`config.mk`:
```
export PLATFORM = asap7
export DESIGN_NAME = idex_pipeline_reg
export DESIGN_NICKNAME = d
export VERILOG_FILES = /design/src/rtl/idex_pipeline_reg.sv
export SDC_FILE = /design/constraint.sdc
export NUM_CORES = 1
export LEC_CHECK = 0
export ABC_AREA = 1
export BUFFER_PORTS_ARGS = -buffer_cell BUFx2_ASAP7_75t_R
export CAP_MARGIN = 20
export CORE_AREA = 1.5 1.5 21.6 13.8
export CORNER = WC
export CTS_BUF_LIST = BUFx2_ASAP7_75t_R BUFx4_ASAP7_75t_R BUFx8_ASAP7_75t_R
export DETAILED_ROUTE_END_ITERATION = 12
export DIE_AREA = 0 0 23.1 15.3
export PLACE_DENSITY = 0.89
export SLEW_MARGIN = 20
export SYNTH_ARGS = -nofsm -noshare
export SYNTH_HDL_FRONTEND = slang
export SYNTH_SLANG_ARGS = --single-unit
```
`constraint.sdc`:
```
# times in ps, capacitances in fF
create_clock -name i_clk -period 921 [get_ports i_clk]
set_input_delay 46.05 -clock i_clk [delete_from_list [all_inputs] [get_ports i_clk]]
set_output_delay 46.05 -clock i_clk [all_outputs]
set_load 0.5 [all_outputs]
```
`src/rtl/idex_pipeline_reg.sv`:
```
// ID/EX pipeline register: captures decoded operands and control from ID.
// Stall/Flush load a bubble (control zeroed); saturating counters track bubble sources.
module idex_pipeline_reg #(
    parameter int unsigned DW = 32,
    parameter int unsigned CW = 16
) (
    input  logic          i_clk,
    input  logic          i_rst_n,
    input  logic          i_hold,
    input  logic          i_flush,
    input  logic          i_stall,
    input  logic [DW-1:0] i_id_pc4,
    input  logic [DW-1:0] i_id_read_data1,
    input  logic [DW-1:0] i_id_read_data2,
    input  logic [DW-1:0] i_id_sign_ext_imm,
    input  logic [4:0]    i_id_reg_rs,
    input  logic [4:0]    i_id_reg_rt,
    input  logic [4:0]    i_id_reg_rd,
    input  logic          i_id_reg_write,
    input  logic          i_id_memto_reg,
    input  logic          i_id_mem_read,
    input  logic          i_id_mem_write,
    input  logic          i_id_branch,
    input  logic          i_id_reg_dst,
    input  logic          i_id_alu_src,
    input  logic [1:0]    i_id_alu_op,
    output logic [DW-1:0] o_idex_pc4,
    output logic [DW-1:0] o_idex_read_data1,
    output logic [DW-1:0] o_idex_read_data2,
    output logic [DW-1:0] o_idex_sign_ext_imm,
    output logic [4:0]    o_idex_reg_rs,
    output logic [4:0]    o_idex_reg_rt,
    output logic [4:0]    o_idex_reg_rd,
    output logic          o_idex_reg_write,
    output logic          o_idex_memto_reg,
    output logic          o_idex_mem_read,
    output logic          o_idex_mem_write,
    output logic          o_idex_branch,
    output logic          o_idex_reg_dst,
    output logic          o_idex_alu_src,
    output logic [1:0]    o_idex_alu_op,
    output logic          o_idex_valid,
    output logic [CW-1:0] o_bubble_count,
    output logic [CW-1:0] o_flush_count
);

    logic [DW-1:0] r_pc4;
    logic [DW-1:0] r_rd1;
    logic [DW-1:0] r_rd2;
    logic [DW-1:0] r_imm;
    logic [4:0]    r_rs;
    logic [4:0]    r_rt;
    logic [4:0]    r_rd;
    logic [8:0]    r_ctrl;
    logic          r_valid;
    logic [CW-1:0] r_bubble_cnt;
    logic [CW-1:0] r_flush_cnt;

    logic [8:0]    w_ctrl;
    logic          w_bubble;

    assign w_ctrl   = {i_id_reg_write, i_id_memto_reg, i_id_mem_read, i_id_mem_write,
                       i_id_branch, i_id_reg_dst, i_id_alu_src, i_id_alu_op};
    assign w_bubble = i_flush | i_stall;

    always_ff @(posedge i_clk) begin
        if (!i_rst_n) begin
            r_pc4        <= '0;
            r_rd1        <= '0;
            r_rd2        <= '0;
            r_imm        <= '0;
            r_rs         <= '0;
            r_rt         <= '0;
            r_rd         <= '0;
            r_ctrl       <= '0;
            r_valid      <= 1'b0;
            r_bubble_cnt <= '0;
            r_flush_cnt  <= '0;
        end else if (!i_hold) begin
            // Data and specifiers load even on a bubble; zeroed control makes them inert.
            r_pc4 <= i_id_pc4;
            r_rd1 <= i_id_read_data1;
            r_rd2 <= i_id_read_data2;
            r_imm <= i_id_sign_ext_imm;
            r_rs  <= i_id_reg_rs;
            r_rt  <= i_id_reg_rt;
            r_rd  <= i_id_reg_rd;
            if (w_bubble) begin
                r_ctrl  <= '0;
                r_valid <= 1'b0;
            end else begin
                r_ctrl  <= w_ctrl;
                r_valid <= 1'b1;
            end
            if (i_flush) begin
                if (r_flush_cnt != '1) r_flush_cnt <= r_flush_cnt + 1'b1;
            end else if (i_stall) begin
                if (r_bubble_cnt != '1) r_bubble_cnt <= r_bubble_cnt + 1'b1;
            end
        end
    end

    assign o_idex_pc4          = r_pc4;
    assign o_idex_read_data1   = r_rd1;
    assign o_idex_read_data2   = r_rd2;
    assign o_idex_sign_ext_imm = r_imm;
    assign o_idex_reg_rs       = r_rs;
    assign o_idex_reg_rt       = r_rt;
    assign o_idex_reg_rd       = r_rd;
    assign {o_idex_reg_write, o_idex_memto_reg, o_idex_mem_read, o_idex_mem_write,
            o_idex_branch, o_idex_reg_dst, o_idex_alu_src, o_idex_alu_op} = r_ctrl;
    assign o_idex_valid        = r_valid;
    assign o_bubble_count      = r_bubble_cnt;
    assign o_flush_count       = r_flush_cnt;

endmodule

```
`asap7_excerpts/config.mk`:
```
# Some lines of asap7/config.mk
# A value set with ?= is a default, which the design's own settings replace.
export DONT_USE_CELLS          = *x1p*_ASAP7* *xp*_ASAP7*
export DONT_USE_CELLS          += SDF* ICG*
export MIN_ROUTING_LAYER       ?= M2
export MIN_CLK_ROUTING_LAYER   ?= M4
export MAX_ROUTING_LAYER       ?= M7
```
`asap7_excerpts/tech.lef`:
```
# Some lines of asap7/lef/asap7_tech_1x_201209.lef
LAYER M1
  TYPE ROUTING ;
  DIRECTION VERTICAL ;
  PITCH 0.036 ;
  WIDTH 0.018 ;
END M1
LAYER M2
  TYPE ROUTING ;
  DIRECTION HORIZONTAL ;
  WIDTH 0.018 ;
  PITCH 0.045 0.036 ;
END M2
LAYER M3
  TYPE ROUTING ;
  DIRECTION VERTICAL ;
  PITCH 0.036 ;
  WIDTH 0.018 ;
END M3
LAYER M4
  TYPE ROUTING ;
  DIRECTION HORIZONTAL ;
  PITCH 0.048 ;
  WIDTH 0.024 ;
END M4
LAYER M5
  TYPE ROUTING ;
  DIRECTION VERTICAL ;
  PITCH 0.048 ;
  WIDTH 0.024 ;
END M5
LAYER M6
  TYPE ROUTING ;
  DIRECTION HORIZONTAL ;
  PITCH 0.064 ;
  WIDTH 0.032 ;
END M6
LAYER M7
  TYPE ROUTING ;
  DIRECTION VERTICAL ;
  PITCH 0.064 ;
  WIDTH 0.032 ;
  TYPE ROUTING ;
  DIRECTION VERTICAL ;
END M7
# Some lines of asap7/lef/asap7sc7p5t_28_R_1x_220121a.lef
SITE asap7sc7p5t
  CLASS CORE ;
  SIZE 0.054 BY 0.270 ;
END asap7sc7p5t
```
`asap7_excerpts/setRC.tcl`:
```
# Some lines of asap7/setRC.tcl
# Resistance in kohm and capacitance in fF, per um of wire. Final timing uses extracted values instead.
set_layer_rc -layer M2 -resistance 4.62311E-02 -capacitance 1.84542E-01
set_layer_rc -layer M3 -resistance 3.63251E-02 -capacitance 1.53955E-01
set_layer_rc -layer M4 -resistance 2.03083E-02 -capacitance 1.89434E-01
set_layer_rc -layer M5 -resistance 1.93005E-02 -capacitance 1.71593E-01
set_layer_rc -layer M6 -resistance 1.18619E-02 -capacitance 1.76146E-01
set_layer_rc -layer M7 -resistance 1.25311E-02 -capacitance 1.47030E-01
set_wire_rc -signal -resistance 3.23151E-02 -capacitance 1.73323E-01
set_wire_rc -clock -resistance 5.13971E-02 -capacitance 1.44549E-01
```
`asap7_excerpts/cells.lib`:
```
/* An excerpt, not the whole library; the values are those that the flow read. It holds, for a
   selection of cell families, the type with the most instances after synthesis of run 1. Some cells
   of the worst setup path after layout of run 1 are included. Delay tables are given for some arcs
   of that path, cut to the rows and columns near its slews and loads. Units and nominal conditions,
   the same in each file, are given once. Everything else is left out. */
/* asap7/lib/NLDM/asap7sc7p5t_AO_RVT_SS_nldm_211120.lib.gz */
library (asap7sc7p5t_AO_RVT_SS_nldm_211120) {
  delay_model : table_lookup;
  capacitive_load_unit (1,ff);
  leakage_power_unit : "1pW";
  time_unit : "1ps";
  voltage_unit : "1V";
  input_threshold_pct_fall : 50;
  input_threshold_pct_rise : 50;
  nom_temperature : 100;
  nom_voltage : 0.63;
  output_threshold_pct_fall : 50;
  output_threshold_pct_rise : 50;
  slew_lower_threshold_pct_fall : 10;
  slew_lower_threshold_pct_rise : 10;
  slew_upper_threshold_pct_fall : 90;
  slew_upper_threshold_pct_rise : 90;
  operating_conditions (PVT_0P63V_100C) {
    process : 1;
    temperature : 100;
    voltage : 0.63;
  }
  lu_table_template (delay_template_7x7_x1) {
    variable_1 : input_net_transition;
    variable_2 : total_output_net_capacitance;
  }
  cell (AO21x1_ASAP7_75t_R) {
    area : 0.08748;
    pin (Y) {
      direction : output;
      function : "(A1 * A2) + (B)";
      timing () {
        related_pin : "A1";
        timing_sense : positive_unate;
        timing_type : combinational;
        cell_rise (delay_template_7x7_x1) {
          index_1 ("160, 320");
          index_2 ("0.72, 1.44");
          values ( \
            "48.1095, 53.6806", \
            "60.5537, 66.573" \
          );
        }
      }
    }
    pin (A1) {
      direction : input;
      capacitance : 0.514506;
    }
    pin (A2) {
      direction : input;
      capacitance : 0.528252;
    }
    pin (B) {
      direction : input;
      capacitance : 0.529141;
    }
  }
  cell (AOI21x1_ASAP7_75t_R) {
    area : 0.11664;
    pin (Y) {
      direction : output;
      function : "(!A1 * !B) + (!A2 * !B)";
      timing () {
        related_pin : "A2";
        timing_sense : negative_unate;
        timing_type : combinational;
        cell_rise (delay_template_7x7_x1) {
          index_1 ("40, 80");
          index_2 ("11.52, 23.04");
          values ( \
            "92.5412, 165.263", \
            "102.806, 175.137" \
          );
        }
      }
    }
    pin (A1) {
      direction : input;
      capacitance : 1.02945;
    }
    pin (A2) {
      direction : input;
      capacitance : 0.885352;
    }
    pin (B) {
      direction : input;
      capacitance : 1.06635;
    }
  }
}
/* asap7/lib/NLDM/asap7sc7p5t_INVBUF_RVT_SS_nldm_220122.lib.gz */
library (asap7sc7p5t_INVBUF_RVT_SS_nldm_211120) {
  cell (BUFx2_ASAP7_75t_R) {
    area : 0.0729;
    leakage_power () {
      value : 1885.9;
    }
    pin (Y) {
      direction : output;
      function : "A";
    }
    pin (A) {
      direction : input;
      capacitance : 0.5065;
    }
  }
  cell (INVx1_ASAP7_75t_R) {
    area : 0.04374;
    leakage_power () {
      value : 707.158;
    }
    pin (Y) {
      direction : output;
      function : "!A";
    }
    pin (A) {
      direction : input;
      capacitance : 0.578766;
    }
  }
}
/* asap7/lib/NLDM/asap7sc7p5t_OA_RVT_SS_nldm_211120.lib.gz */
library (asap7sc7p5t_OA_RVT_SS_nldm_211120) {
  cell (OA21x2_ASAP7_75t_R) {
    area : 0.10206;
    leakage_power () {
      value : 2495.68;
    }
    pin (Y) {
      direction : output;
      function : "(A1 * B) + (A2 * B)";
    }
    pin (A1) {
      direction : input;
      capacitance : 0.513005;
    }
    pin (A2) {
      direction : input;
      capacitance : 0.542924;
    }
    pin (B) {
      direction : input;
      capacitance : 0.531608;
    }
  }
}
/* asap7/lib/NLDM/asap7sc7p5t_SEQ_RVT_SS_nldm_220123.lib */
library (asap7sc7p5t_SEQ_RVT_SS_nldm_220123) {
  lu_table_template (delay_template_7x7) {
    variable_1 : input_net_transition;
    variable_2 : total_output_net_capacitance;
  }
  cell (DFFHQNx1_ASAP7_75t_R) {
    area : 0.2916;
    leakage_power () {
      value : 3148.24;
    }
    pin (QN) {
      direction : output;
      function : "IQN";
      timing () {
        related_pin : "CLK";
        timing_sense : non_unate;
        timing_type : rising_edge;
        cell_rise (delay_template_7x7) {
          index_1 ("20, 40");
          index_2 ("2.88, 5.76, 11.52, 23.04");
          values ( \
            "94.5251, 115.641, 153.635, 227.579", \
            "101.323, 122.435, 160.434, 234.392" \
          );
        }
      }
    }
    pin (CLK) {
      direction : input;
      capacitance : 0.446638;
    }
    pin (D) {
      direction : input;
      capacitance : 0.524726;
    }
    ff (IQN,IQNN) {
      clocked_on : "CLK";
      next_state : "!D";
    }
  }
}
/* asap7/lib/NLDM/asap7sc7p5t_SIMPLE_RVT_SS_nldm_211120.lib.gz */
library (asap7sc7p5t_SIMPLE_RVT_SS_nldm_211120) {
  lu_table_template (delay_template_7x7_x1) {
    variable_1 : input_net_transition;
    variable_2 : total_output_net_capacitance;
  }
  cell (AND2x2_ASAP7_75t_R) {
    area : 0.08748;
    pin (Y) {
      direction : output;
      function : "(A * B)";
      timing () {
        related_pin : "B";
        timing_sense : positive_unate;
        timing_type : combinational;
        cell_rise (delay_template_7x7_x1) {
          index_1 ("20, 40");
          index_2 ("1.44, 2.88");
          values ( \
            "32.8624, 38.5289", \
            "39.1545, 44.7979" \
          );
        }
      }
    }
    pin (A) {
      direction : input;
      capacitance : 0.447496;
    }
    pin (B) {
      direction : input;
      capacitance : 0.490388;
    }
  }
  cell (NAND2x1_ASAP7_75t_R) {
    area : 0.08748;
    pin (Y) {
      direction : output;
      function : "(!A) + (!B)";
      timing () {
        related_pin : "A";
        timing_sense : negative_unate;
        timing_type : combinational;
        cell_rise (delay_template_7x7_x1) {
          index_1 ("40, 80");
          index_2 ("1.44, 2.88, 5.76");
          values ( \
            "32.5429, 42.1174, 60.3528", \
            "44.0199, 56.3233, 75.6876" \
          );
        }
      }
    }
    pin (A) {
      direction : input;
      capacitance : 0.924899;
    }
    pin (B) {
      direction : input;
      capacitance : 0.924444;
    }
  }
  cell (NOR2x1_ASAP7_75t_R) {
    area : 0.08748;
    leakage_power () {
      value : 1352.53;
    }
    pin (Y) {
      direction : output;
      function : "(!A * !B)";
    }
    pin (A) {
      direction : input;
      capacitance : 0.940205;
    }
    pin (B) {
      direction : input;
      capacitance : 0.955654;
    }
  }
  cell (NOR2x2_ASAP7_75t_R) {
    area : 0.1458;
    pin (Y) {
      direction : output;
      function : "(!A * !B)";
      timing () {
        related_pin : "A";
        timing_sense : negative_unate;
        timing_type : combinational;
        cell_fall (delay_template_7x7_x1) {
          index_1 ("40, 80, 160, 320");
          index_2 ("2.88, 5.76");
          values ( \
            "28.217, 35.8655", \
            "38.6908, 49.063", \
            "53.5705, 68.2918", \
            "75.2719, 95.1089" \
          );
        }
      }
    }
    pin (A) {
      direction : input;
      capacitance : 1.81013;
    }
    pin (B) {
      direction : input;
      capacitance : 1.92722;
    }
  }
}
```
# Cells and area after synthesis of run 1, for the excerpt's cell types
# synth_cells_by_type
cell_type,n,area_um2
OA21x2,289,29.495
INVx1,191,8.354
DFFHQNx1,185,53.946
BUFx2,50,3.645
NOR2x1,49,4.287
NAND2x1,45,3.937
AOI21x1,35,4.082
AND2x2,25,2.187
AO21x1,14,1.225
NOR2x2,6,0.875
types not in the excerpt (10),62,7.130
all cells,951,119.162

# Slew, load and delay along the final worst setup path of run 1
# Extracted parasitics: loads include the wires, and delays are computed at the effective capacitance, not at the whole load.
# layout_launch
path_type,register to register
launch_clock_arrival_ps,117.5
# layout_arcs
cell_type,arc,edges,wire_delay_in_ps,in_slew_ps,load_fF,cell_delay_ps,out_arrival_ps
DFFHQNx1,CLK->QN,rise->rise,0.0,29.3,6.00,120.1,237.6
NOR2x2,A->Y,rise->fall,0.8,103.0,3.66,46.1,284.4
NAND2x1,A->Y,fall->rise,0.1,46.2,3.83,50.1,334.6
NOR2x2,A->Y,rise->fall,0.8,69.8,5.61,44.9,380.3
AOI21x1,A2->Y,fall->rise,0.7,47.8,15.47,118.2,499.2
AO21x1,A1->Y,rise->rise,1.3,237.5,0.61,53.2,553.7
AND2x2,B->Y,rise->rise,0.0,21.0,0.57,29.7,583.5
# layout_path_end
arrival_ps,583.6
required_time_ps,1017.4
slack_ps,433.8

==> flow_summary.toml, run 1 <==
[global_routing]
grt_pass1_vias = 9461
grt_pass1_wl_mm = 5.00
grt_usage = 0.111
grt_overflow = 0
grt_max_degree = 117

[clock_network]
cts_sinks = 185
cts_setup_buffers = 0
cts_tree = "built"
insertion_delay_ps = 120
cts_buffers = 17
ctsResizeCount = 0
path_clk_slew_ps = 30
holdBufCountCts = 152
root_buffer = "BUFx4"
clockBufferDepth = 2
htreeDepth = 4

[drt]
drc_errors = 0
m3_length_mm = 1.55
wl_m2_mm = 1.19
drt_iter0_markers = 207
dr.pass1.iters = 4
wl_per_cell_um = 2.23
vias = 10300
postRouteWirelength_mm = 3.45
wl_m4_um = 491
ant_nets = 0
vias_per_cell = 6.68

[sta]
finalSetupViolations = 0
max_freq_ghz = 2.05
rsz0062_at_grt = "no"
clock_skew_ps = 9.30
post-route-min-period_ps = 487
worst_slew_pin_slew_ps = 238
slew_headroom = 0.257
drv_slew = 0
finalCritPeriodShare = 0.529
report.final.hold_viol_count = 0
finalSetupTns_ps = 0
hold-worst-slack_ps = 10.2

[floorplanning]
core-area_um2 = 244
start_util = 0.488
io_pins = 342
fp.dieW_um = 23.1
die_area_um2 = 353
die_height_um = 15.3
rows = 45

[worst_setup_path]
timing.rr.end = "o_flush_count[4]$_SDFFE_PN0P_"
critPathTopFamily = "compound AO/OA/AOI/OAI gates"
cp_common_cell = "NOR2x2"
crit_fanout = 15
path_cells = "NOR2x2, NAND2x1, NOR2x2, AOI21x1, AO21x1, AND2x2"
reg2reg_depth = 6
r2r_start = "o_flush_count[8]$_SDFFE_PN0P_"
crit_buf_inv = 0
ff2ff_setup_slack_ps = 434
crit_start = "o_flush_count[8]$_SDFFE_PN0P_"
startpoint_type = "flip-flop"
worst_path_max_delay_cell = "DFFHQNx1"
required_ps = 1017
criticalPathCategory = "flip-flop to flip-flop"
crit_arrival_ps = 584
end_kind = "flip-flop"
slowest_delay_ps = 120

[outcome]
status = "complete, no violations"

[synth]
syn_area_per_cell_um2 = 0.125
synthTopCellsByCount = "289 x OA21x2, 191 x INVx1, 185 x DFFHQNx1, 50 x BUFx2, 49 x NOR2x1"
yosysMostFrequentCell = "OA21x2"
ys_seq_elements = 185
synth_seq_area_share = 0.453
syn-instance-count = 951
yosys.area.top_type = "DFFHQNx1"
syn_nets = 1108
synthFlopType = "DFFHQNx1"
syn_area_um2 = 119
yosys-top-cells-area = "DFFHQNx1 45%, OA21x2 25%, INVx1 7.0%"
async_reset_ff_frac = 0
ys_warn_count = 1
synth_cell_types = 20
synth_top_area_share = 0.453

[worst_hold_path]
holdPathStages = 4
hold_end = "o_idex_read_data1[0]$_SDFFE_PN0N_"
worstHoldStart = "i_id_read_data1[0]"
hold_class = "input port to flip-flop"

[final_layout]
area_growth_syn_to_layout_pct = 36.7
final_core_util = 0.667
drive_above_1_share = 0.618
diodes = 0
layout.nets = 1601

[power]
pwr_density_cell_mw_per_mm2 = 2540
irDropWorstVdd_mv = 1.22
p_leak_nw = 2080

[placed_design]
port-buffer-count = 341
gp_congestion = 0.560
dp_hpwl_mm = 2.25

[flow_run]
drv_cap = 0
## power breakdown
group,switching [mW],total (mW),internal [mW]
combinational,0.0312,0.0777,0.0450
sequential,0.00326,0.201,0.197
clock,0.0737,0.135,0.0608
total,0.108,0.413,0.303
## kinds of logic after synthesis
group / Yosys count / synth area share
AND/OR/NAND/NOR: 141 / 0.112
buffers and inverters: 257 / 0.111
flip-flops: 185 / 0.453
AO/OA/AOI/OAI: 363 / 0.318
XOR/XNOR: 5 / 0.00673
## worst max path at each step
| stage | to | slack [ps] | cells past startpoint |
|---|---|---|---|
| finish | o_flush_count[4]$_SDFFE_PN0P_ | 434 | 6 |
| global route | o_flush_count[4]$_SDFFE_PN0P_ | 415 | 6 |
| detailed placement | o_bubble_count[1]$_SDFFE_PN0P_ | 378 | 8 |
| CTS | o_flush_count[4]$_SDFFE_PN0P_ | 437 | 6 |
| global placement | o_bubble_count[2]$_SDFFE_PN0P_ | 378 | 8 |
| floorplan | o_flush_count[11]$_SDFFE_PN0P_ | 527 | 7 |
## area by class of cell
class | count | area (um^2)
clock buffer | 19 | 3.25
clock inverter | 13 | 2.22
fill | 1083 | 81.2
inverter | 202 | 9.05
multi-input combinational | 509 | 52.0
sequential | 185 | 53.9
tap | 90 | 2.62
timing repair buffer | 529 | 39.8
## metal layers
metal  up-vias  share of wire  track usage
M1        3979              -            -
M7           -              0            0
M5           0          0.064       0.0441
M6           0              0            0
M2        5295           0.34        0.236
M3         848           0.45        0.209
M4         213           0.14       0.0543
## cell usage in the layout (no fill, tap or decap)
cell type	count
NAND3x1	2
BUFx5	4
XOR2x2	5
AO22x1	9
BUFx8	18
INVx6	3
NAND2x1	45
NAND2x2	2
DFFHQNx1	185
BUFx6f	1
OA21x2	289
INVx3	2
AND3x1	7
BUFx16f	4
NOR2x2	6
OAI21x1	16
INVx4	3
CKINVDCx6p67	4
AOI21x1	35
BUFx2	520
INVx5	1
INVx1	190
BUFx4	1
AND2x2	25
INVx2	12
NOR2x1	49
AO21x1	14
NOR3x1	5
## per-stage QoR
stage	instances	worst slack (ps)	instance area, um^2	power (mW)
6_report	1547	434	163	0.413
5_1_grt	1547	415	163	0.424
4_1_cts	1515	437	160	0.410
3_5_place_dp	1331	378	143	0.272
3_3_place_gp	1331	378	143	0.271
2_1_floorplan	951	527	119	0.248
## worst min-delay path, cell delays in order
cell,delay [ps]
BUFx2,24
BUFx2,26
OA21x2,34
OA21x2,23
## state kept, by name (all words and copies together) (netlist names)
name,flops
o_bubble_count,16
o_flush_count,16
o_idex_pc4,32
o_idex_read_data1,32
o_idex_read_data2,32
o_idex_reg_rd,5
o_idex_reg_rs,5
o_idex_reg_rt,5
o_idex_sign_ext_imm,32
o_idex_valid,1
r_ctrl,9
(Power assumes the default switching activity.)
==> run 2, diff against run 1 <==
--- a/config.mk
+++ b/config.mk
@@ -5,15 +5,15 @@
 export SDC_FILE = /design/constraint.sdc
 export NUM_CORES = 1
 export LEC_CHECK = 0
-export ABC_AREA = 1
+export ABC_AREA = 0
 export BUFFER_PORTS_ARGS = -buffer_cell BUFx2_ASAP7_75t_R
 export CAP_MARGIN = 20
-export CORE_AREA = 1.5 1.5 21.6 13.8
+export CORE_AREA = 1.5 1.5 22.4 14.3
 export CORNER = WC
 export CTS_BUF_LIST = BUFx2_ASAP7_75t_R BUFx4_ASAP7_75t_R BUFx8_ASAP7_75t_R
 export DETAILED_ROUTE_END_ITERATION = 12
-export DIE_AREA = 0 0 23.1 15.3
-export PLACE_DENSITY = 0.89
+export DIE_AREA = 0 0 23.9 15.8
+export PLACE_DENSITY = 0.87
 export SLEW_MARGIN = 20
 export SYNTH_ARGS = -nofsm -noshare
 export SYNTH_HDL_FRONTEND = slang
==> constraint.sdc (replaced) <==
# times in ps, capacitances in fF
create_clock -name i_clk -period 440 [get_ports i_clk]
set_input_delay 22 -clock i_clk [delete_from_list [all_inputs] [get_ports i_clk]]
set_output_delay 22 -clock i_clk [all_outputs]
set_load 0.5 [all_outputs]
==> flow_summary.toml, run 2 <==
[drt]
vias_per_cell = 6.53
postRouteWirelength_mm = 3.43
wl_m4_um = 446
wl_m2_mm = 1.14
wl_per_cell_um = 2.13
m3_length_mm = 1.62
drt_iter0_markers = 309
dr.pass1.iters = 4
drc_errors = 0
ant_nets = 0
vias = 10500

[sta]
finalSetupTns_ps = 0
clock_skew_ps = 8.94
report.final.hold_viol_count = 0
finalSetupViolations = 0
rsz0062_at_grt = "no"
drv_slew = 0
slew_headroom = 0.180
max_freq_ghz = 2.45
finalCritPeriodShare = 0.929
worst_slew_pin_slew_ps = 263
post-route-min-period_ps = 409

[clock_network]
root_buffer = "BUFx4"
cts_sinks = 185
ctsResizeCount = 0
htreeDepth = 4
insertion_delay_ps = 123
cts_tree = "built"
clockBufferDepth = 2
path_clk_slew_ps = 30
cts_setup_buffers = 0
cts_buffers = 17

[worst_setup_path]
required_ps = 539
reg2reg_depth = 5
critPathTopFamily = "simple AND/OR/NAND/NOR gates"
path_cells = "OR4x1, OR3x1, OR5x1, XNOR2x2, AND2x2"
startpoint_type = "flip-flop"
crit_fanout = 5
slowest_delay_ps = 99
worst_path_max_delay_cell = "DFFHQNx1"
crit_arrival_ps = 508
timing.rr.end = "o_bubble_count[14]$_SDFFE_PN0P_"
end_kind = "flip-flop"
r2r_start = "o_bubble_count[1]$_SDFFE_PN0P_"
ff2ff_setup_slack_ps = 31
crit_buf_inv = 0
criticalPathCategory = "flip-flop to flip-flop"

[synth]
syn_nets = 1161
async_reset_ff_frac = 0
syn_area_um2 = 121
syn_area_per_cell_um2 = 0.121
ys_seq_elements = 185
yosysMostFrequentCell = "BUFx2"
synthTopCellsByCount = "201 x BUFx2, 191 x INVx1, 185 x DFFHQNx1, 150 x OR2x2, 149 x OA211x2"
synth_seq_area_share = 0.445
synth_top_area_share = 0.445
synthFlopType = "DFFHQNx1"
yosys.area.top_type = "DFFHQNx1"
synth_cell_types = 26
ys_warn_count = 1
syn-instance-count = 1004
yosys-top-cells-area = "DFFHQNx1 45%, OA211x2 14%, BUFx2 12%"

[worst_hold_path]
holdPathStages = 5
hold_end = "r_ctrl[7]$_SDFFE_PN0N_"
hold_class = "input port to flip-flop"
worstHoldStart = "i_id_memto_reg"

[final_layout]
fin_cells = 1610
fillers = 1077
diodes = 0
area_growth_syn_to_layout_pct = 34.8
layout.nets = 1663
layout_commonest_cell = "BUFx2"
final_cell_mix = "681 x BUFx2, 190 x INVx1, 185 x DFFHQNx1"
drive_above_1_share = 0.696

[placed_design]
gp_congestion = 0.554
dp_hpwl_mm = 2.17
port-buffer-count = 341
dp.cells = 1257

[power]
switching_share = 0.246
power_frac_comb = 0.195
pwr_density_cell_mw_per_mm2 = 5150
switching_power_mw = 0.207
irDropWorstVdd_mv = 2.43
pwr-share-seq = 0.499
p_leak_nw = 2110
p_total_mw = 0.841
p_int_mw = 0.632
power_frac_clock = 0.306

[floorplanning]
rows = 46
die_area_um2 = 378
die_height_um = 15.8
fp.dieW_um = 23.9
core-area_um2 = 259
start_util = 0.468
io_pins = 342

[outcome]
status = "complete, no violations"

[global_routing]
grt_max_degree = 88
grt_pass1_wl_mm = 4.96
grt_pass1_vias = 9587
grt_usage = 0.103
grt_overflow = 0

[flow_run]
drv_cap = 0
## run 2: cell count changes in the layout (fill, tap and decap cells not counted), moves of 9 or more
cell / delta
OA21x2: -288
OR3x1: +11
NOR2x1: -42
OR2x2: +150
NAND2x1: -42
OR4x1: +17
AOI21x1: -33
XNOR2x2: +10
OA211x2: +149
BUFx2: +161
AO32x1: +9
AO21x1: -9
## run 2: worst reg2reg max path, delay by kind of cell, from the launching register on
family,cells,stage delay [ps]
and+or+nand+nor,4,241
DFF,1,99
xor gates and xnor gates,1,46
## run 2: cell families (layout without fill, tap and decap cells)
logic type,Yosys count,in the layout,synth area share
AO/OA/AOI/OAI,181,181,0.173
buffers and inverters,396,910,0.194
flip-flops,185,185,0.445
XOR/XNOR,13,13,0.0176
AND/OR/NAND/NOR,229,229,0.170
## run 2: how the worst max path moves through the flow
stage / slack [ps] / start / depth (start not counted) / end
global route: 18 / o_flush_count[9]$_SDFFE_PN0P_ / 5 / o_flush_count[0]$_SDFFE_PN0P_
finish: 31 / o_bubble_count[1]$_SDFFE_PN0P_ / 5 / o_bubble_count[14]$_SDFFE_PN0P_
CTS: 33 / o_flush_count[9]$_SDFFE_PN0P_ / 5 / o_flush_count[0]$_SDFFE_PN0P_
global placement: 38 / o_bubble_count[1]$_SDFFE_PN0P_ / 5 / o_bubble_count[14]$_SDFFE_PN0P_
detailed placement: 36 / o_flush_count[9]$_SDFFE_PN0P_ / 5 / o_flush_count[0]$_SDFFE_PN0P_
floorplan: 23 / o_bubble_count[5]$_SDFFE_PN0P_ / 7 / o_bubble_count[10]$_SDFFE_PN0P_
## run 2: final cells by class
| class | instances | area [um^2] | area share |
|---|---|---|---|
| multi-input cells | 423 | 43.7 | 0.268 |
| clock inverters | 11 | 0.904 | 0.00553 |
| clock buffers | 20 | 3.22 | 0.0197 |
| repair buffers | 688 | 50.5 | 0.309 |
| inverters | 191 | 8.40 | 0.0514 |
| well taps | 92 | 2.68 | 0.0164 |
| flip-flops and latches | 185 | 53.9 | 0.330 |
## run 2: metrics by stage
| step | utilization | cell area [um^2] | hold slack (ps) | setup slack, ps |
|---|---|---|---|---|
| floorplan | - | 121 | 64.5 | 22.8 |
| detailed placement | 0.525 | 136 | 84.3 | 35.6 |
| global placement | 0.525 | 136 | 83.1 | 37.6 |
| global route | 0.631 | 163 | 2.16 | 18.2 |
| CTS | 0.613 | 159 | -25.2 | 32.5 |
| finish | 0.631 | 163 | 13.5 | 31.0 |
## run 2: power groups by stage
stage | Clock (mW) | Sequential (mW) | Combinational, mW
6_report | 0.257 | 0.420 | 0.164
2_1_floorplan | 0 | 0.433 | 0.0923
3_3_place_gp | 0 | 0.433 | 0.120
5_1_grt | 0.271 | 0.421 | 0.171
3_5_place_dp | 0 | 0.433 | 0.122
4_1_cts | 0.260 | 0.420 | 0.153
## run 2: metal layers
metal	up-vias	share of wire	track usage
M7	-	0	0
M6	0	0	0
M5	0	0.067	0.0402
M4	245	0.13	0.0438
M3	863	0.47	0.204
M2	5368	0.33	0.217
M1	4045	-	-
## run 2: timing repair
item / CTS / global route
endpoints found under the setup margin: 0 / 0
hold buffers: 259 / 63
hold endpoints to repair: 159 / 36
==> run 3, diff against run 2 <==
--- a/config.mk
+++ b/config.mk
@@ -8,12 +8,12 @@
 export ABC_AREA = 0
 export BUFFER_PORTS_ARGS = -buffer_cell BUFx2_ASAP7_75t_R
 export CAP_MARGIN = 20
-export CORE_AREA = 1.5 1.5 22.4 14.3
+export CORE_AREA = 1.5 1.5 17.7 17.9
 export CORNER = WC
-export CTS_BUF_LIST = BUFx2_ASAP7_75t_R BUFx4_ASAP7_75t_R BUFx8_ASAP7_75t_R
+export CTS_BUF_LIST = BUFx4_ASAP7_75t_R
 export DETAILED_ROUTE_END_ITERATION = 12
-export DIE_AREA = 0 0 23.9 15.8
-export PLACE_DENSITY = 0.87
+export DIE_AREA = 0 0 19.2 19.4
+export PLACE_DENSITY = 0.88
 export SLEW_MARGIN = 20
 export SYNTH_ARGS = -nofsm -noshare
 export SYNTH_HDL_FRONTEND = slang
==> flow_summary.toml, run 3 (synthesis gave the netlist of run 2 again) <==
[sta]
clock_skew_ps = 9.84
report.final.hold_viol_count = 0
slew_headroom = 0.209
finalSetupViolations = 0
finalWorstSetupSlack_ps = 25.6
post-route-min-period_ps = 414
finalCritPeriodShare = 0.942
worst_slew_pin_slew_ps = 253
finalSetupTns_ps = 0
max_freq_ghz = 2.41
rsz0062_at_grt = "no"
drv_slew = 0

[placed_design]
dp.cells = 1287
place_ws_ps = 31.1
dp_hpwl_mm = 2.17
gp_congestion = 0.562
port-buffer-count = 341

[final_layout]
fillers = 1035
final_cell_mix = "620 x BUFx2, 190 x INVx1, 185 x DFFHQNx1"
final_core_util = 0.613
multi_input_comb_area_um2 = 43.7
fin_cells = 1581
layout.nets = 1605
diodes = 0
layout_commonest_cell = "BUFx2"
register_area_um2 = 53.9
drive_above_1_share = 0.684
area_growth_syn_to_layout_pct = 32.2

[power]
p_leak_nw = 2040
pwr_density_cell_mw_per_mm2 = 5030
irDropWorstVdd_mv = 2.39
p_total_mw = 0.806

[worst_setup_path]
slowest_delay_ps = 106
crit_buf_inv = 0
criticalPathCategory = "flip-flop to flip-flop"
startpoint_type = "flip-flop"
path_cells = "OR3x1, OR4x1, OR2x2, OR5x1, AOI21x1"
required_ps = 528
timing.rr.end = "o_bubble_count[15]$_SDFFE_PN0P_"
r2r_start = "o_bubble_count[1]$_SDFFE_PN0P_"
critPathTopFamily = "simple AND/OR/NAND/NOR gates"
crit_fanout = 4
worst_path_max_delay_cell = "DFFHQNx1"
reg2reg_depth = 5
ff2ff_setup_slack_ps = 26
crit_arrival_ps = 502
end_kind = "flip-flop"

[floorplanning]
fp.dieW_um = 19.2
die_area_um2 = 372
io_pins = 342
rows = 60
die_height_um = 19.4
start_util = 0.463
core-area_um2 = 262

[drt]
vias = 10400
dr.pass1.iters = 4
ant_nets = 0
drt_iter0_markers = 244
drc_errors = 0
wl_per_cell_um = 2.15
vias_per_cell = 6.59
postRouteWirelength_mm = 3.39

[clock_network]
htreeDepth = 4
path_clk_slew_ps = 48
root_buffer = "BUFx4"
cts_buffers = 17
clockBufferDepth = 2
cts_tree = "built"
ctsResizeCount = 0
insertion_delay_ps = 115
cts_sinks = 185

[outcome]
status = "complete, no violations"

[global_routing]
grt_pass1_wl_mm = 4.94
grt_overflow = 0
grt_pass1_vias = 9487
grt_max_degree = 98
grt_usage = 0.101

[worst_hold_path]
hold_end = "o_idex_pc4[6]$_SDFFE_PN0N_"
worstHoldStart = "i_id_pc4[6]"
holdPathStages = 4
hold_class = "input port to flip-flop"

[flow_run]
drv_cap = 0
[run 3: tightest hold or removal path, stage by stage]
cell	delay (ps)
BUFx2	19
BUFx2	23
OR2x2	23
OA211x2	32
[run 3: area by class of cell]
| type | count | area share |
|---|---|---|
| clock buffer | 20 | 0.0127 |
| clock inverter | 12 | 0.0136 |
| inverter | 191 | 0.0524 |
| multi-input combinational | 423 | 0.273 |
| sequential | 185 | 0.337 |
| tap | 120 | 0.0218 |
| timing repair buffer | 630 | 0.290 |
[run 3: worst max-delay path by stage]
stage	from	to	slack [ps]	cells after the start
2_1_floorplan	o_bubble_count[5]$_SDFFE_PN0P_	o_bubble_count[10]$_SDFFE_PN0P_	23	7
3_3_place_gp	o_bubble_count[1]$_SDFFE_PN0P_	o_bubble_count[14]$_SDFFE_PN0P_	37	5
3_5_place_dp	o_bubble_count[1]$_SDFFE_PN0P_	o_bubble_count[14]$_SDFFE_PN0P_	31	5
4_1_cts	o_bubble_count[10]$_SDFFE_PN0P_	o_bubble_count[14]$_SDFFE_PN0P_	30	5
5_1_grt	o_flush_count[11]$_SDFFE_PN0P_	o_flush_count[0]$_SDFFE_PN0P_	12	5
6_report	o_bubble_count[1]$_SDFFE_PN0P_	o_bubble_count[15]$_SDFFE_PN0P_	26	5
[run 3: routing by layer]
layer  wire (um)  track usage
M7             0            0
M6             0            0
M5           282       0.0502
M4           451       0.0429
M3          1620        0.201
M2          1040        0.202
[run 3: repair_timing]
action                    4_1_cts  5_1_grt
hold buffers                  193       68
setup buffers                   0        0
hold endpoints to repair      160       68
[run 3: metrics by stage]
step	cell area, um^2	hold WS (ps)
5_1_grt	160	-2.69
2_1_floorplan	121	64.5
6_report	160	7.61
3_3_place_gp	137	82.9
4_1_cts	155	0.173
3_5_place_dp	137	84.5
[run 3: power breakdown]
part,leakage [nW],switching [mW],internal [mW]
clock,56.7,0.151,0.0804
combinational,1470,0.0605,0.0950
sequential,514,0.00632,0.410
total,2040,0.218,0.586
